$ cat src/rtl/pio_poll_master.sv
// Avalon-MM master that programs a PIO slave's IRQ mask and polls
// its data register on interrupt or timer, buffering samples in a FIFO.
module pio_poll_master #(
   parameter int FIFO_DEPTH = 4
) (
   input  logic        clk,
   input  logic        reset_n,
   output logic [1:0]  avm_address,
   output logic        avm_chipselect,
   output logic        avm_write_n,
   output logic [31:0] avm_writedata,
   input  logic [31:0] avm_readdata,
   input  logic        irq_in,
   input  logic [31:0] cfg_mask,
   input  logic        cfg_load,
   input  logic [15:0] cfg_period,
   output logic [31:0] out_data,
   output logic        out_valid,
   input  logic        out_ready,
   output logic [4:0]  fifo_level,
   output logic        overflow,
   input  logic        overflow_clr
);

   localparam int AW = $clog2(FIFO_DEPTH);

   typedef enum logic [1:0] {
      MASK_WR,
      IDLE,
      RD_ISSUE,
      RD_WAIT
   } state_t;

   state_t          r_state;
   logic            r_pend_load;
   logic            r_pend_tick;
   logic [15:0]     r_cnt;
   logic [31:0]     r_mem [FIFO_DEPTH];
   logic [AW-1:0]   r_wr_ptr;
   logic [AW-1:0]   r_rd_ptr;
   logic [4:0]      r_level;
   logic            r_overflow;

   logic            w_tick;
   logic            w_full;
   logic            w_pop;
   logic            w_capture;
   logic            w_push;
   logic            w_drop;
   logic            w_go_mask;
   logic            w_go_rd;

   assign w_tick    = (cfg_period != 16'd0) &&
                      (r_cnt == cfg_period - 16'd1);
   assign w_full    = (r_level == 5'(FIFO_DEPTH));
   assign w_pop     = out_valid & out_ready;
   assign w_capture = (r_state == RD_WAIT);
   assign w_push    = w_capture & (~w_full | w_pop);
   assign w_drop    = w_capture & w_full & ~w_pop;
   assign w_go_mask = (r_state == IDLE) & r_pend_load;
   assign w_go_rd   = (r_state == IDLE) & ~r_pend_load &
                      (r_pend_tick | (irq_in & ~w_full));

   assign out_valid  = (r_level != 5'd0);
   assign out_data   = out_valid ? r_mem[r_rd_ptr] : 32'd0;
   assign fifo_level = r_level;
   assign overflow   = r_overflow;

   // Bus sequencer: state plus registered Avalon outputs for the next state.
   always_ff @(posedge clk or negedge reset_n) begin
      if (!reset_n) begin
         r_state        <= IDLE;
         avm_chipselect <= 1'b0;
         avm_write_n    <= 1'b1;
         avm_address    <= 2'd0;
         avm_writedata  <= 32'd0;
      end else begin
         avm_chipselect <= 1'b0;
         avm_write_n    <= 1'b1;
         avm_address    <= 2'd0;
         avm_writedata  <= 32'd0;
         unique case (r_state)
            IDLE: begin
               if (w_go_mask) begin
                  r_state        <= MASK_WR;
                  avm_chipselect <= 1'b1;
                  avm_write_n    <= 1'b0;
                  avm_address    <= 2'd2;
                  avm_writedata  <= cfg_mask;
               end else if (w_go_rd) begin
                  r_state        <= RD_ISSUE;
                  avm_chipselect <= 1'b1;
               end
            end
            MASK_WR:  r_state <= IDLE;
            RD_ISSUE: r_state <= RD_WAIT;
            RD_WAIT:  r_state <= IDLE;
         endcase
      end
   end

   // Pending requests; a new request on the same edge as entry wins.
   always_ff @(posedge clk or negedge reset_n) begin
      if (!reset_n) begin
         r_pend_load <= 1'b1;
         r_pend_tick <= 1'b0;
      end else begin
         if (cfg_load)
            r_pend_load <= 1'b1;
         else if (w_go_mask)
            r_pend_load <= 1'b0;
         if (w_tick)
            r_pend_tick <= 1'b1;
         else if (w_go_rd)
            r_pend_tick <= 1'b0;
      end
   end

   // Free-running poll timer; out-of-range counts snap back to zero.
   always_ff @(posedge clk or negedge reset_n) begin
      if (!reset_n)
         r_cnt <= 16'd0;
      else if (cfg_period == 16'd0 || r_cnt >= cfg_period - 16'd1)
         r_cnt <= 16'd0;
      else
         r_cnt <= r_cnt + 16'd1;
   end

   // Sample storage; contents need no reset since out_data is gated.
   always_ff @(posedge clk) begin
      if (w_push)
         r_mem[r_wr_ptr] <= avm_readdata;
   end

   // FIFO pointers, occupancy and sticky overflow.
   always_ff @(posedge clk or negedge reset_n) begin
      if (!reset_n) begin
         r_wr_ptr   <= '0;
         r_rd_ptr   <= '0;
         r_level    <= 5'd0;
         r_overflow <= 1'b0;
      end else begin
         if (w_push)
            r_wr_ptr <= r_wr_ptr + 1'b1;
         if (w_pop)
            r_rd_ptr <= r_rd_ptr + 1'b1;
         if (w_push && !w_pop)
            r_level <= r_level + 5'd1;
         else if (!w_push && w_pop)
            r_level <= r_level - 5'd1;
         if (w_drop)
            r_overflow <= 1'b1;
         else if (overflow_clr)
            r_overflow <= 1'b0;
      end
   end

endmodule

$ cat config.mk
export PLATFORM = asap7
export DESIGN_NAME = pio_poll_master
export DESIGN_NICKNAME = d
export VERILOG_FILES = /design/src/rtl/pio_poll_master.sv
export SDC_FILE = /design/constraint.sdc
export NUM_CORES = 1
export LEC_CHECK = 0
export CAP_MARGIN = 40
export CORE_AREA = 1.5 1.5 33 20.7
export CORNER = BC
export CTS_CLUSTER_DIAMETER = 10
export DETAILED_ROUTE_END_ITERATION = 16
export DIE_AREA = 0 0 34.5 22.2
export DONT_BUFFER_PORTS = 1
export MAX_ROUTING_LAYER = M5
export PLACE_DENSITY_LB_ADDON = 0.25
export SYNTH_ARGS = -nofsm -noshare
export SYNTH_HDL_FRONTEND = slang
export SYNTH_SLANG_ARGS = --single-unit
$ cat constraint.sdc
# times in ps, capacitances in fF
create_clock -name clk -period 860 [get_ports clk]
set_input_delay 129 -clock clk [delete_from_list [all_inputs] [get_ports clk]]
set_output_delay 129 -clock clk [all_outputs]
set_load 0.5 [all_outputs]
==> impl_metrics.yaml <==
die:
  rows: 70
  dieArea_um2: 766
  fp.dieH_um: 22.2
  die_w_um: 34.5
  coreArea_um2: 595
  boundaryPins: 161
  initial_core_util: 0.238
route:
  vias: 9092
  wire_per_inst_um: 2.54
  routed_wl_um: 3270
  routed_via_density: 7.05
  dr.pass1.iters: 4
  drc_errors: 0
  ant_nets: 0
  drt_iter0_drc: 204
grt:
  overflow: 0
  grt_max_degree: 66
  grt_pass1_vias: 7940
  grt_pass1_wl_um: 4840
  grt_usage: 0.0670
cells_and_area:
  layout-area-overhead-vs-synth_pct: 7.86
  n_antenna_cell: 0
  final_common_cell: "INVx1"
  final_net_count: 1190
  drive_gt1_frac: 0.266
  layout_common_cells: "INVx1 (137), DFFHQNx1 (128), NAND2x1 (118), AO21x1 (105), NOR2x1 (102)"
critical_path:
  ff2ff_path_depth: 8
  crit_arrival_ps: 519
  path_cells: "OR4x1, OR2x2, OR3x1, FAx1, INVx1, OR3x1, AOI211x1, NOR2x1, NOR3x1, OAI21x1, OA211x2"
  criticalPathCategory: "input pin to flop"
  worst_setup_path_start_kind: "input pin"
  cp_slowest_stage_delay_ps: 67
  crit_path_max_fanout: 20
  critical_path.slowest_cell: "OR4x1"
  crit_top_cell: "OR3x1"
  worst_setup_path_end_kind: "flop"
  critPathRequiredTime_ps: 911
  r2r-start: "fifo_level[0]"
  crit_path_start: "cfg_period[3]"
placed_design:
  port-buffer-count: 0
  preCtsSetupSlack_ps: 337
  place_hpwl_um: 2260
  gp_congestion: 0.548
cts:
  clk_latency_ps: 64
  h-tree-depth: 4
  cts-root-buf: "BUFx8"
  cts_max_path_buffers: 2
  cts_hold_buf: 0
  cts_made_buffers: 17
  cts_resized: 0
  cts_setup_buffers: 0
  cts.sinks: 193
  clkSlewWorstSetupHoldPaths_ps: 13
  cts_tree: "done"
timing:
  fin_ws_ps: 391
  finalHoldViolations: 0
  holdWs_ps: 43.5
  setup_violations: 0
  tns_ps: 0
  max_freq_mhz: 2130
  slew_headroom: 0.410
  finClkSkew_ps: 6.69
  slew_violations: 0
  rsz0062_at_grt: "no"
  finalCriticalPeriod_ps: 469
  worst_slew_pin_slew_ps: 189
  finalCritPeriodShare: 0.545
min_path:
  worstHoldStart: "r_pend_load"
  whs_path_depth: 1
  min_path_type: "flop to flop"
power_and_ir_drop:
  power_density_nw_per_um2: 12000
  vdd_ir_drop_max_mv: 2.73
  sw_frac_of_total: 0.319
  pwr-share-clk: 0.210
  p_switching_uw: 583
  combPwrFrac: 0.392
  pwr-share-seq: 0.398
  p_int_mw: 1.24
  p_leak_nw: 84.9
synth:
  yosysWarnings: 1
  synth_cell_types: 43
  synthCells: 1088
  synth_area_per_cell_um2: 0.130
  synth_area_um2: 141
  async_flop_share: 0.337
  seq_area_frac_synth: 0.438
  yosys_most_used_dff: "DFFHQNx1"
  ys_seq_elements: 193
flow_run:
  cap_violations: 0
run_status:
  outcome: "completed"
-- cell type report --
cell class	count	area, um^2
fillers	2577	443
clock buffers	24	6.75
flip-flops and latches	193	62.0
clock inverters	8	0.802
inverters	137	5.99
well taps	176	5.13
multi-input cells	674	67.3
tie cells	66	2.89
repair buffers	12	1.66
-- worst max-delay path: cells and delay by family --
kind            cells  cell delay, ps
simple gates        6             219
compound gates      3              87
fa+ha+maj           1              62
buf+inv             1              11
-- power by group through the flow --
stage	logic, mW	registers, mW	clock network (mW)
final	0.717	0.727	0.384
after global routing	0.763	0.738	0.402
after CTS	0.728	0.729	0.393
after detailed placement	0.725	0.738	0
after global placement	0.708	0.750	0
after floorplan	0.670	0.709	0
-- metal layers --
metal | wire length (um) | vias up | share of wire | GRT usage
M7 | 0 | - | 0 | -
M6 | 0 | 0 | 0 | -
M5 | 216 | 0 | 0.066 | 0.0226
M4 | 303 | 136 | 0.093 | 0.0272
M3 | 1270 | 422 | 0.39 | 0.0807
M2 | 1480 | 5007 | 0.45 | 0.126
M1 | - | 3527 | - | -
-- cells in the mapped netlist, drive strengths merged, types with 5 or more instances --
cell       count  area, um^2
AND2          44        3.85
AND3          20        1.75
AO21         105        9.19
AO22           5       0.656
BUF           82        6.18
DFFASRHQN     65        24.6
DFFHQN       128        37.3
INV          137        5.99
NAND2        118        10.3
NOR2         104        9.10
OA21          80        8.16
OA211         84        9.80
OAI21         10        1.17
OR2           10       0.933
OR3           27        2.41
OR4            9       0.919
OR5            5       0.583
XNOR2         10        1.60
XOR2          10        1.60
-- logic make-up after synthesis --
family,after synthesis,synth area share
adders and majority gates,3,0.00433
and+or+nand+nor,348,0.221
buffers and inverters,219,0.0861
xor gates and xnor gates,20,0.0227
AOI/OAI and AO/OA,303,0.227
DFF,193,0.438
other,2,0.000619
-- registers in the layout, summed over array words and instances, names as in the netlist --
register,flops
avm_address,1
avm_chipselect,1
avm_write_n,1
avm_writedata,32
fifo_level,5
overflow,1
r_cnt,16
r_mem,128
r_pend_load,1
r_pend_tick,1
r_rd_ptr,2
r_state,2
r_wr_ptr,2
-- metrics by stage --
step	util	cells	total power, mW	cell area, um^2
finish	0.256	1290	1.83	153
CTS	0.256	1290	1.85	153
detailed placement	0.244	1258	1.46	145
global placement	0.242	1254	1.46	144
floorplan	-	1152	1.38	144
global route	0.256	1290	1.90	153
-- worst paths after layout --
kind                                endpoint  slack (ps)
max                                 r_cnt[9]         391
min reg2reg                       r_state[0]          43
min in group asynchronous  avm_writedata[31]          47
max reg2reg                     r_mem[3][26]         531
max in group asynchronous        r_pend_load         738
min                               r_state[0]          43
Note: power is estimated with default switching activity, not from simulation.
